`src/rtl/alu_pkg.sv`:
```
`default_nettype none
//==============================================================================
// alu_pkg
//------------------------------------------------------------------------------
// Definitions shared by the ALU and its result stage: the opcodes that need
// special handling downstream (wide results), the writeback target encoding,
// and the result stage FSM state type.
//------------------------------------------------------------------------------
// Revision: 1.0 - initial release
//==============================================================================
package alu_pkg;

   localparam logic [4:0] OP_MUL = 5'b01110;
   localparam logic [4:0] OP_DIV = 5'b01111;

   typedef enum logic [1:0] {
      TGT_GPR = 2'd0,
      TGT_LO  = 2'd1,
      TGT_HI  = 2'd2
   } wb_target_t;

   typedef enum logic [1:0] {
      IDLE   = 2'd0,
      WB_GPR = 2'd1,
      WB_LO  = 2'd2,
      WB_HI  = 2'd3
   } rs_state_t;

   // mul/div return a double-width result that retires as a LO/HI beat pair.
   function automatic logic is_wide_op(input logic [4:0] op);
      return (op == OP_MUL) || (op == OP_DIV);
   endfunction

endpackage
`default_nettype wire

```
`src/rtl/alu_result_stage.sv`:
```
`default_nettype none
//==============================================================================
// alu_result_stage
//------------------------------------------------------------------------------
// Captures the double-width ALU result and streams it to the register file as
// writeback beats over a valid/ready handshake. Single-word ops produce one
// GPR beat; mul/div produce a LO beat then a HI beat and update the
// architectural HI/LO registers held here.
//
// Ports:
//   clk, reset        clock, asynchronous active-high reset
//   z_in, opcode,     ALU result, producing opcode and destination register,
//   dest, issue_valid qualified by issue_valid
//   issue_ready       stage idle and able to accept an issue
//   flush             synchronous abort of any pending beats
//   wb_valid/ready    writeback beat handshake
//   wb_data, wb_dest, beat payload (wb_target: 0 GPR, 1 LO, 2 HI)
//   wb_target
//   lo_q, hi_q        architectural LO/HI
//   retire_cnt        number of completed operations (wrapping)
//------------------------------------------------------------------------------
// Revision: 1.0 - initial release
//==============================================================================
module alu_result_stage
   import alu_pkg::*;
#(
   parameter int DATA_W = 32,
   parameter int REG_W  = 4,
   parameter int CNT_W  = 16
) (
   input  logic                clk,
   input  logic                reset,
   input  logic [2*DATA_W-1:0] z_in,
   input  logic [4:0]          opcode,
   input  logic [REG_W-1:0]    dest,
   input  logic                issue_valid,
   output logic                issue_ready,
   input  logic                flush,
   output logic                wb_valid,
   input  logic                wb_ready,
   output logic [DATA_W-1:0]   wb_data,
   output logic [REG_W-1:0]    wb_dest,
   output logic [1:0]          wb_target,
   output logic [DATA_W-1:0]   lo_q,
   output logic [DATA_W-1:0]   hi_q,
   output logic [CNT_W-1:0]    retire_cnt
);

   rs_state_t           r_state;
   rs_state_t           w_state_nx;
   logic [DATA_W-1:0]   r_zlo;
   logic [DATA_W-1:0]   r_zhi;
   logic [REG_W-1:0]    r_dest;
   logic                r_is_div;
   logic [DATA_W-1:0]   r_lo;
   logic [DATA_W-1:0]   r_hi;
   logic [CNT_W-1:0]    r_retire;

   logic                w_accept;
   logic                w_commit;

   assign issue_ready = (r_state == IDLE) && !flush;
   assign w_accept    = issue_valid && issue_ready;
   assign wb_valid    = (r_state != IDLE);
   // A beat handshaking alongside flush is dropped, so nothing is committed.
   assign w_commit    = wb_valid && wb_ready && !flush;

   assign lo_q        = r_lo;
   assign hi_q        = r_hi;
   assign retire_cnt  = r_retire;

   // Next state
   always_comb begin
      w_state_nx = r_state;
      case (r_state)
         IDLE:    if (w_accept) w_state_nx = is_wide_op(opcode) ? WB_LO : WB_GPR;
         WB_GPR:  if (wb_ready) w_state_nx = IDLE;
         WB_LO:   if (wb_ready) w_state_nx = WB_HI;
         WB_HI:   if (wb_ready) w_state_nx = IDLE;
         default: w_state_nx = IDLE;
      endcase
      if (flush) w_state_nx = IDLE;
   end

   // Beat payload. Outputs depend only on registered state, so they hold
   // steady while the register file applies backpressure. div returns the
   // quotient in the upper half, which architecturally belongs in LO.
   always_comb begin
      wb_data   = '0;
      wb_dest   = '0;
      wb_target = TGT_GPR;
      case (r_state)
         WB_GPR: begin
            wb_data   = r_zlo;
            wb_dest   = r_dest;
            wb_target = TGT_GPR;
         end
         WB_LO: begin
            wb_data   = r_is_div ? r_zhi : r_zlo;
            wb_dest   = r_dest;
            wb_target = TGT_LO;
         end
         WB_HI: begin
            wb_data   = r_is_div ? r_zlo : r_zhi;
            wb_dest   = r_dest;
            wb_target = TGT_HI;
         end
         default: begin
            wb_data   = '0;
            wb_dest   = '0;
            wb_target = TGT_GPR;
         end
      endcase
   end

   always_ff @(posedge clk or posedge reset) begin
      if (reset) begin
         r_state  <= IDLE;
         r_zlo    <= '0;
         r_zhi    <= '0;
         r_dest   <= '0;
         r_is_div <= 1'b0;
         r_lo     <= '0;
         r_hi     <= '0;
         r_retire <= '0;
      end else begin
         r_state <= w_state_nx;
         if (w_accept) begin
            r_zlo    <= z_in[DATA_W-1:0];
            r_zhi    <= z_in[2*DATA_W-1:DATA_W];
            r_dest   <= dest;
            r_is_div <= (opcode == OP_DIV);
         end
         if (w_commit && (r_state == WB_LO)) r_lo <= wb_data;
         if (w_commit && (r_state == WB_HI)) r_hi <= wb_data;
         if (w_commit && ((r_state == WB_GPR) || (r_state == WB_HI)))
            r_retire <= r_retire + 1'b1;
      end
   end

endmodule
`default_nettype wire

```
`config.mk`:
```
export PLATFORM = ihp-sg13g2
export DESIGN_NAME = alu_result_stage
export DESIGN_NICKNAME = d
export VERILOG_FILES = /design/src/rtl/alu_pkg.sv /design/src/rtl/alu_result_stage.sv
export SDC_FILE = /design/constraint.sdc
export NUM_CORES = 1
export LEC_CHECK = 0
export ABC_AREA = 1
export ABC_CLOCK_PERIOD_IN_PS = 4400
export BUFFER_PORTS_ARGS = -buffer_cell sg13g2_buf_2
export CORE_ASPECT_RATIO = 0.8
export CORE_MARGIN = 20
export CORE_UTILIZATION = 52
export DETAILED_ROUTE_END_ITERATION = 10
export MAX_ROUTING_LAYER = Metal4
export PLACE_DENSITY = 0.91
export REMOVE_ABC_BUFFERS = 1
export SYNTH_ARGS = -nofsm -noshare
export SYNTH_HDL_FRONTEND = slang
export SYNTH_SLANG_ARGS = --single-unit
```
`constraint.sdc`:
```
create_clock -name clk -period 4.4 [get_ports clk]
set_clock_uncertainty 0.1 [all_clocks]
set_input_delay 0.88 -clock clk [delete_from_list [all_inputs] [get_ports clk]]
set_output_delay 0.88 -clock clk [all_outputs]
set_load 0.005 [all_outputs]
```
# Word-level counts from Yosys, hierarchy flattened
# Index checks and enable logic that the tools add are counted.
classes:
  mul: 0
  n_mux: 11
  addsub: 1
  n_bitwise: 0
  n_eq_ne: 8
  reduce_logical: 15
  div: 0
  n_shift: 0
  magnitude_cmp: 0
ops:
  columns: ["operator", "n"]
  rows:
  - ["one-hot mux 32 bit (3 select lines)", 1]
  - ["2-to-1 mux 32 bit", 2]
  - ["adder 16 x 1 -> 16 bit (second input constant)", 1]
  - ["equality test 5 x 4 -> 1 bit (second input constant)", 2]
  - ["2-to-1 mux 2 bit", 5]
  - ["logical AND 1 bit", 7]
  - ["!= test 3 bit (second input constant)", 2]
  - ["one-hot mux 2 bit (3 select lines)", 1]
  - ["equality test 2 bit (second input constant)", 2]
  - ["2-to-1 mux 4 bit", 1]
  - ["one-hot mux 2 bit (2 select lines)", 1]
  - ["!= test 3 x 1 -> 1 bit (second input constant)", 1]
  - ["AND reduction 3 bit", 1]
  - ["OR reduction 3 bit", 1]
  - ["equality test 2 x 1 -> 1 bit (second input constant)", 1]
  - ["logical NOT 2 bit", 1]
  - ["logical OR 1 bit", 2]
  - ["nonzero test 2 bit", 1]
  - ["OR reduction 2 bit", 1]
  - ["logical NOT 1 bit", 1]
totals:
  latchBits: 0
  mem_bits_ro: 0
  inputBits: 78
  mem_bits_rw: 0
  regBits: 151
  n_memories: 0
  wordCells: 43

# Longest topological paths before layout
# Gate-level depths: netlist of run 1.
depth:
  word_depth: 6
  ltp_mapped: 11
  depth_no_buf: 8

# Worst setup path before layout of run 1
# Ideal clock, no wire load.
synth_path:
  path_type: "input-to-output"
  start: "in flush"
  end: "out issue_ready"
  slack_ns: 2.446
  path_buffers: 0
  arrival_ns: 0.974
  path_stages: 1
  path_cell_list: "nor2_1"
synth_between:
  elab_chain_len: 2
synth_rtl:
  columns: ["item", "line", "text"]
  rows:
  - ["start: declaration", "alu_result_stage.sv:38", "input logic flush,"]
  - ["logical NOT 1 bit", "alu_result_stage.sv:62", "assign issue_ready = (r_state == IDLE) && !flush;"]
  - ["logical AND 1 bit", "alu_result_stage.sv:62", null]
  - ["end: declaration", "alu_result_stage.sv:37", "output logic issue_ready,"]
# Every way passes these cells.

# Worst setup path in the final report of run 1
layout_path:
  start: "reg r_state[1]"
  end: "out wb_data[17]"
layout_between:
  elab_chain_len: 2
  elab_cells_between_ends: 4
layout_rtl:
  columns: ["item", "line", "text"]
  rows:
  - ["start: declaration", "alu_result_stage.sv:49", "rs_state_t r_state;"]
  - ["start signal: assignment", "alu_result_stage.sv:127", "r_state <= w_state_nx;"]
  - ["equality test 2 bit or equality test 2 x 1 -> 1 bit (tied branches)", "alu_result_stage.sv:92", "case (r_state)"]
  - ["one-hot mux 32 bit (3 select lines) *", "alu_result_stage.sv:92", null]
  - ["end: declaration", "alu_result_stage.sv:41", "output logic [DATA_W-1:0] wb_data,"]
# Mark *: on every way between the ends. The rest lies on a longest branch, timed or not.

==> flow_metrics.tcl, run 1 <==
set metrics [dict create \
    core.rowCount 34 \
    overflow 0 \
    clk_pin_slew_ps 20 \
    hold_path_depth 2 \
    hold_path.class "flip-flop to flip-flop" \
    reg2reg_to "hi_q[27]$_DFFE_PP0P_" \
    tap_cells 0 \
    grt_pass1_vias 5239 \
    rr_worst_depth 10 \
    peakVddDrop_mv 2.933 \
    synth_top_cell_area_share_pct 65.33 \
    vias 4900 \
    path_max_fanout 8 \
    cp.arrival_ps 1810 \
    cp.required_ps 3420 \
    viasPerCell 5.911 \
    syn_inst 544 \
    ys_seq_elements 151 \
    ctsLongestPathBuffers 3 \
    drv_fanout 1 \
    critical_path_class "flip-flop to output port" \
    power_leakage_nw 526.4 \
    diodes 0 \
    setup_viol 0 \
    avgSynthCellArea_um2 20.82 \
    power_per_cell_area_nw_per_um2 308.4 \
    whs_endpoint "hi_q[18]$_DFFE_PP0P_" \
    gp_congestion 0.7579 \
    cts_buffers 49 \
    hp-start "hi_q[18]$_DFFE_PP0P_" \
    cp_slowest_stage_delay_ps 230 \
    grt.total_usage_pct 13.44 \
    dp_slack_ps 1796 \
    die_y_um 172.0 \
    ys_top_cells_by_count "151 x dfrbpq_1, 78 x nand2_1, 67 x o21ai_1, 65 x mux2_1, 57 x inv_1" \
    nNetsFinal 900 \
    cts_tree "built" \
    finalMaxSlewViolations 0 \
    min_period_ps 2788 \
    synth_top_area_cell "dfrbpq_1" \
    violations "fanout limit" \
    insertion_delay_ps 360 \
    worstMarginPinSlew_ps 462.8 \
    finalCritPeriodShare_pct 63.37 \
    cts_hold_repair.buffers 0 \
    ant_nets 0 \
    cts_setup_buffers 0 \
    drc 0 \
    yosysMostFrequentCell "dfrbpq_1" \
    drtIter0Drc 239 \
    initial_utilization_pct 53.52 \
    setup_tns_ps 0 \
    drt-total-wl_um 25460 \
    grt_pass1_wl_um 38140 \
    htreeDepth 5 \
    synthFlopType "dfrbpq_1" \
    dieArea_um2 35260 \
    syn_area_um2 11320 \
    reg2reg_from "r_state[0]$_DFFE_PP0P_" \
    first_pass_iters 4 \
    antenna_found_initial 0 \
    holdWs_ps 189.3 \
    grt_max_degree 17 \
    synth-seq-area-share_pct 65.33 \
    drive_above_1_share_pct 30.28 \
    synth_cell_types 22 \
    io_pins 198 \
    yosysWarnings 1 \
    synthTopCellsByArea "dfrbpq_1 65%, mux2_1 10%, o21ai_1 5.4%" \
    finalInstanceArea_um2 14810 \
    path_cells "inv_1 > nor2_1 > o21ai_1 > inv_1 > buf_1 > buf_1 > a22oi_1 > inv_1 > buf_2" \
    cts_resized 0 \
    crit_path_frequent_cell "inv_1" \
    placed_area_um2 13260 \
    dp_hpwl_um 19510 \
    cpMaxStageDelayCell "buf_1" \
    max_clock_freq_ghz 0.3587 \
    setup_ws_ps 1612 \
    nFillCells 900 \
    die_w_um 205.0 \
    status "finished, violations left" \
    r2r_slack_ps 2260 \
    wl_per_cell_um 30.71 \
    cts_root_buf "buf_8" \
    slew_headroom_pct 81.54 \
    io_buffers 197 \
    areaGrowthSynthToFinish_pct 30.80 \
    coreArea_um2 21160 \
    cts.sinks 151 \
    hold_viol_final 0 \
    cap_viol_max_count 0 \
    endpoint_kind "output port" \
    cp-start-kind "flip-flop" \
    rsz0062_at_grt "false" \
]
-- flip-flops by register name, indices dropped and copies added, names as in the netlist --
name and cells:
hi_q 32, retire_cnt 16, lo_q 32, r_is_div 1
r_zlo 32, r_state 2, r_zhi 32, r_dest 4
-- layout make-up --
class	count	area [µm²]	share of cell area [%]
clock inverters	9	48.99	0.3308
repair buffers	258	2232	15.07
flip-flops and latches	151	7397	49.95
inverters	57	310.3	2.095
clock buffers	49	1504	10.16
multi-input cells	305	3319	22.41
-- cells by family after synthesis --
| family | synth area share, % |
|---|---|
| multiplexers | 10.42 |
| buffers and inverters | 5.368 |
| AO/OA/AOI/OAI | 9.460 |
| flip-flops | 65.33 |
| XOR/XNOR | 1.154 |
| AND/OR/NAND/NOR | 8.269 |
-- critical path, delay by kind of cell (launching register included) --
family	cells	cell delay [ps]
AO/OA/AOI/OAI	2	280
buffers and inverters	6	800
flip-flops	1	210
AND/OR/NAND/NOR	1	150
-- stage by stage --
stage / total power, mW / std cells / utilization [%]
after global placement: 2.985 / 771 / 62.66
after detailed placement: 3.014 / 771 / 62.66
after global routing: 4.715 / 829 / 70.00
after floorplan: 2.739 / 513 / -
after CTS: 4.573 / 829 / 70.00
final: 4.568 / 829 / 70.00
-- power breakdown --
| group | switching (mW) | internal [mW] |
|---|---|---|
| logic | 0.308 | 0.309 |
| registers | 0.120 | 2.28 |
| clock network | 0.471 | 1.08 |
| total | 0.899 | 3.67 |
-- worst max-delay path by stage --
stage,from,end,slack (ps),cells past startpoint
final,r_state[1]$_DFFE_PP0P_,wb_data[17],1610,9
after CTS,r_state[0]$_DFFE_PP0P_,wb_data[1],1590,7
after global routing,r_state[1]$_DFFE_PP0P_,wb_data[17],1400,9
after global placement,flush,hi_q[27]$_DFFE_PP0P_,1910,10
after floorplan,reset,hi_q[0]$_DFFE_PP0P_,640,1
after detailed placement,flush,hi_q[27]$_DFFE_PP0P_,1800,10
-- cell usage in the layout (no fill, tap or decap) --
| cell | count |
|---|---|
| buf_16 | 16 |
| nand4_1 | 3 |
| mux2_1 | 65 |
| nor2b_1 | 2 |
| buf_1 | 60 |
| buf_2 | 198 |
| nor3_2 | 2 |
| nor2_1 | 19 |
| a22oi_1 | 33 |
| buf_8 | 33 |
| nand2_1 | 78 |
| nand3_1 | 7 |
| inv_1 | 66 |
| xor2_1 | 4 |
| a221oi_1 | 1 |
| nor3_1 | 6 |
| o21ai_1 | 67 |
| xnor2_1 | 5 |
| a21oi_1 | 10 |
| nor2_2 | 2 |
| dfrbpq_1 | 151 |
| and2_1 | 1 |
-- metal layers --
metal,track usage (%),vias up,routed length (µm)
Metal1,-,2521,-
Metal2,23.13,2283,12980
Metal3,16.23,96,12060
Metal4,0.03878,0,417
Metal5,-,-,0
Power figures use the tool's default switching activity.
==> run 2: changes to the inputs <==
ABC_AREA = 0   (was 1)
ABC_CLOCK_PERIOD_IN_PS = 2900   (was 4400)
PLACE_DENSITY = 0.9   (was 0.91)
clock period = 2.9 ns   (was 4.4 ns; I/O delays follow)
==> run 2 against run 1 <==
- the run still ends with fanout limit unresolved
- register-to-register slack got worse by 1300 ps
- sequential power rose by 35%
- total power rose by 33%
- final cell count fell by 5.8%
- synthesized area rose by 5.4%
- clock power rose by 52%
- largest power group unchanged
==> flow_metrics.tcl, run 2 <==
set metrics [dict create \
    status "finished, violations left" \
    violations "fanout limit" \
    synthFlopType "dfrbpq_1" \
    wl_per_cell_um 34.69 \
    synthTopCellsByArea "dfrbpq_1 62%, mux2_1 21%, a22oi_1 3.0%" \
    antenna_found_initial 0 \
    insertion_delay_ps 360 \
    die_y_um 175.5 \
    wl_metal4_um 442 \
    htreeDepth 5 \
    r2r_slack_ps 1000 \
    drc 0 \
    ctsLongestPathBuffers 3 \
    hold_viol_final 0 \
    grt.total_usage_pct 13.58 \
    first_pass_iters 4 \
    worstMarginPinSlew_ps 484.4 \
    path_max_fanout 8 \
    min_period_ps 2546 \
    cp-start-kind "flip-flop" \
    syn_inst 492 \
    synth-seq-area-share_pct 61.97 \
    ys_seq_elements 151 \
    overflow 0 \
    grt_pass1_vias 5333 \
    holdWs_ps 180.8 \
    cap_viol_max_count 0 \
    critPathCapture "wb_data[15]" \
    tap_cells 0 \
    setup_ws_ps 354.0 \
    yosysWarnings 1 \
    finalInstanceArea_um2 15450 \
    die_w_um 209.4 \
    core.rowCount 35 \
    diodes 0 \
    cts_buffers 49 \
    initial_utilization_pct 53.41 \
    dp_hpwl_um 21180 \
    io_pins 198 \
    crit_start "r_is_div$_DFFE_PP0P_" \
    cts_root_buf "buf_8" \
    layout.core_utilization_pct 69.11 \
    placed_area_um2 13890 \
    io_buffers 197 \
    hold_path.class "flip-flop to flip-flop" \
    critical_path_class "flip-flop to output port" \
    rsz0062_at_grt "false" \
    coreArea_um2 22350 \
    grt_max_degree 17 \
    drtIter0Drc 223 \
    setup_viol 0 \
    reg2reg_to "r_zlo[20]$_DFFE_PP0P_" \
    cts_hold_repair.buffers 0 \
    setup_tns_ps 0 \
    dp_slack_ps 755.4 \
    syn_area_um2 11940 \
    cp.required_ps 2220 \
    drt-total-wl_um 27090 \
    viasPerCell 6.332 \
    peakVddDrop_mv 4.313 \
    gp_congestion 0.7131 \
    vias 4945 \
    yosysMostFrequentCell "dfrbpq_1" \
    avgSynthCellArea_um2 24.27 \
    reg2reg_from "r_state[0]$_DFFE_PP0P_" \
    drv_fanout 1 \
    cts.sinks 151 \
    power_per_cell_area_nw_per_um2 394.2 \
    cts_setup_buffers 0 \
    grt_pass1_wl_um 40940 \
    synth_top_area_cell "dfrbpq_1" \
    ys_top_cells_by_count "151 x dfrbpq_1, 139 x mux2_1, 36 x nand3_1, 33 x a22oi_1, 33 x o21ai_1" \
    nNetsFinal 852 \
    finalCritPeriodShare_pct 87.79 \
    slew_headroom_pct 80.68 \
    clk_pin_slew_ps 30 \
    ant_nets 0 \
    endpoint_kind "output port" \
    final_common_cell "buf_2" \
    final_cell_mix "203 x buf_2, 151 x dfrbpq_1, 139 x mux2_1, 62 x buf_1, 36 x nand3_1" \
    cts_resized 0 \
    cts_tree "built" \
    power_leakage_nw 568.6 \
    max_clock_freq_ghz 0.3928 \
    wl_metal2_um 15170 \
    synth_top_cell_area_share_pct 61.97 \
    synth_cell_types 27 \
    drive_above_1_share_pct 32.91 \
    wl_metal3_um 11480 \
    cp.arrival_ps 1870 \
    finalMaxSlewViolations 0 \
    rr_worst_depth 7 \
    dieArea_um2 36760 \
    areaGrowthSynthToFinish_pct 29.39 \
]
[run 2: per-layer routing]
metal | vias to the layer above | GRT usage, % | share of wire [%]
Metal1 | 2483 | - | -
Metal2 | 2380 | 25.80 | 56
Metal3 | 82 | 14.61 | 42
Metal4 | 0 | 0 | 1.6
Metal5 | - | - | 0
[run 2: layout make-up]
class | count | area, µm²
Sequential cell | 151 | 7397
Inverter | 5 | 29.03
Multi-Input combinational cell | 302 | 4177
Clock inverter | 9 | 48.99
Clock buffer | 49 | 1504
Timing Repair Buffer | 265 | 2292
Fill cell | 954 | 6906
[run 2: worst min path at each step]
stage | slack, ps | to | startpoint | cells after the start
6_report | 180 | retire_cnt[15]$_DFFE_PP0P_ | retire_cnt[15]$_DFFE_PP0P_ | 1
5_1_grt | 190 | retire_cnt[15]$_DFFE_PP0P_ | retire_cnt[15]$_DFFE_PP0P_ | 1
2_1_floorplan | 170 | retire_cnt[15]$_DFFE_PP0P_ | retire_cnt[15]$_DFFE_PP0P_ | 1
3_5_place_dp | 180 | retire_cnt[15]$_DFFE_PP0P_ | retire_cnt[15]$_DFFE_PP0P_ | 1
4_1_cts | 180 | retire_cnt[15]$_DFFE_PP0P_ | retire_cnt[15]$_DFFE_PP0P_ | 1
3_3_place_gp | 170 | retire_cnt[15]$_DFFE_PP0P_ | retire_cnt[15]$_DFFE_PP0P_ | 1
[run 2: critical path, cell delays in order, from the launching register on]
cell and delay, ps:
dfrbpq_1 250, buf_1 220, nand2b_1 170, buf_1 230
buf_1 250, nand3_1 140, o21ai_1 110, buf_2 140
[run 2: cells by family after synthesis]
group | Yosys count | synth area share (%)
multiplexers | 139 | 21.13
XOR/XNOR | 17 | 2.067
AO/OA/AOI/OAI | 68 | 5.704
AND/OR/NAND/NOR | 78 | 6.080
buffers and inverters | 39 | 3.055
flip-flops | 151 | 61.97
[run 2: through the flow]
step / instances / total power, mW
detailed placement: 723 / 3.746
global placement: 723 / 3.716
CTS: 781 / 6.103
global route: 781 / 6.262
floorplan: 458 / 3.549
finish: 781 / 6.089
[run 2: power by group]
part / internal [mW] / switching [mW] / total [mW]
clock network: 1.64 / 0.716 / 2.36
logic: 0.265 / 0.223 / 0.489
registers: 3.12 / 0.117 / 3.24
==> run 3: changes to the inputs <==
ABC_CLOCK_PERIOD_IN_PS = 3100   (was 2900)
clock period = 3.1 ns   (was 2.9 ns; I/O delays follow)
==> run 3 against run 2 <==
- the run still ends with fanout limit unresolved
- final area is essentially flat
- non-clock buffer count is the same
- largest cell class unchanged
- setup slack gained 89 ps
==> flow_metrics.tcl, run 3 (synthesized netlist as in run 2, its figures left out) <==
set metrics [dict create \
    ctsLongestPathBuffers 3 \
    initial_utilization_pct 53.41 \
    holdWs_ps 179.8 \
    drt-total-wl_um 27250 \
    final_cell_mix "198 x buf_2, 151 x dfrbpq_1, 139 x mux2_1, 67 x buf_1, 36 x nand3_1" \
    viasPerCell 6.369 \
    path_max_fanout 8 \
    setup_ws_ps 443.5 \
    grt_max_degree 17 \
    cts_root_buf "buf_8" \
    ant_nets 0 \
    max_clock_freq_ghz 0.3764 \
    coreArea_um2 22350 \
    violations "fanout limit" \
    min_period_ps 2657 \
    cts_resized 0 \
    cts_buffers 49 \
    drtIter0Drc 221 \
    setup_tns_ps 0 \
    drive_above_1_share_pct 32.27 \
    io_buffers 197 \
    die_w_um 209.4 \
    clk_pin_slew_ps 30 \
    die_y_um 175.5 \
    worstMarginPinSlew_ps 457.8 \
    htreeDepth 5 \
    areaGrowthSynthToFinish_pct 29.32 \
    cts.sinks 151 \
    wl_metal3_um 11430 \
    slew_headroom_pct 81.74 \
    io_pins 198 \
    grt.total_usage_pct 13.77 \
    rsz0062_at_grt "false" \
    placed_area_um2 13890 \
    dp_slack_ps 725.5 \
    cts_hold_repair.buffers 0 \
    wl_per_cell_um 34.90 \
    finalCritPeriodShare_pct 85.69 \
    grt_pass1_vias 5309 \
    peakVddDrop_mv 3.127 \
    power_per_cell_area_nw_per_um2 368.7 \
    overflow 0 \
    core.rowCount 35 \
    final_common_cell "buf_2" \
    cp.arrival_ps 1940 \
    power_leakage_nw 568.2 \
    dp_hpwl_um 21060 \
    endpoint_kind "output port" \
    nNetsFinal 852 \
    hold_path.class "flip-flop to flip-flop" \
    dieArea_um2 36760 \
    critical_path_class "flip-flop to output port" \
    drc 0 \
    cp-start-kind "flip-flop" \
    wl_metal4_um 497 \
    tap_cells 0 \
    wl_metal2_um 15330 \
    hold_viol_final 0 \
    dpl.cell_count 723 \
    antenna_found_initial 0 \
    first_pass_iters 4 \
    finalInstanceArea_um2 15440 \
    layout.core_utilization_pct 69.07 \
    gp_congestion 0.7175 \
    cap_viol_max_count 0 \
    insertion_delay_ps 360 \
    grt_pass1_wl_um 41280 \
    power_mw 5.692 \
    cp.required_ps 2380 \
    cts_tree "built" \
    layout.cells.non_filler 781 \
    cts_setup_buffers 0 \
    setup_viol 0 \
    finalMaxSlewViolations 0 \
    vias 4974 \
    drv_fanout 1 \
    diodes 0 \
    status "finished, violations left" \
]
## run 3: changes by cell type in the layout (fill, tap and decap cells not counted)
| cell | change |
|---|---|
| buf_1 | +5 |
| buf_2 | -5 |
## run 3: critical path, stage by stage (launching register included)
cell      delay, ps
dfrbpq_1        240
buf_1           190
xor2_1          400
buf_1           270
a22oi_1         130
o21ai_1         190
buf_2           150
## run 3: final timing paths
path / cells past startpoint / to / slack, ps / from
worst max-delay path: 6 / wb_data[12] / 440 / r_state[0]$_DFFE_PP0P_
worst min-delay path: 1 / retire_cnt[15]$_DFFE_PP0P_ / 180 / retire_cnt[15]$_DFFE_PP0P_
worst max register to register: 6 / hi_q[0]$_DFFE_PP0P_ / 1170 / r_state[1]$_DFFE_PP0P_
worst min register to register: 1 / retire_cnt[15]$_DFFE_PP0P_ / 180 / retire_cnt[15]$_DFFE_PP0P_
max in group asynchronous: 5 / r_zlo[15]$_DFFE_PP0P_ / 1530 / reset
min in group asynchronous: 2 / hi_q[2]$_DFFE_PP0P_ / 570 / reset
## run 3: cell type report
| class | instances | area [µm²] |
|---|---|---|
| Inverter | 5 | 29.03 |
| Multi-Input combinational cell | 302 | 4177 |
| Timing Repair Buffer | 265 | 2283 |
| Clock inverter | 9 | 48.99 |
| Clock buffer | 49 | 1504 |
| Fill cell | 947 | 6915 |
| Sequential cell | 151 | 7397 |
## run 3: per-layer routing
layer	track usage, %	part of all wire, %
Metal2	26.52	56
Metal3	14.55	42
Metal4	0	1.8
Metal5	-	0
## run 3: report_power, final
| part | internal, mW | total [mW] | switching (mW) |
|---|---|---|---|
| Sequential | 2.92 | 3.03 | 0.108 |
| Combinational | 0.248 | 0.460 | 0.212 |
| Clock | 1.54 | 2.20 | 0.664 |
| Total | 4.71 | 5.69 | 0.984 |
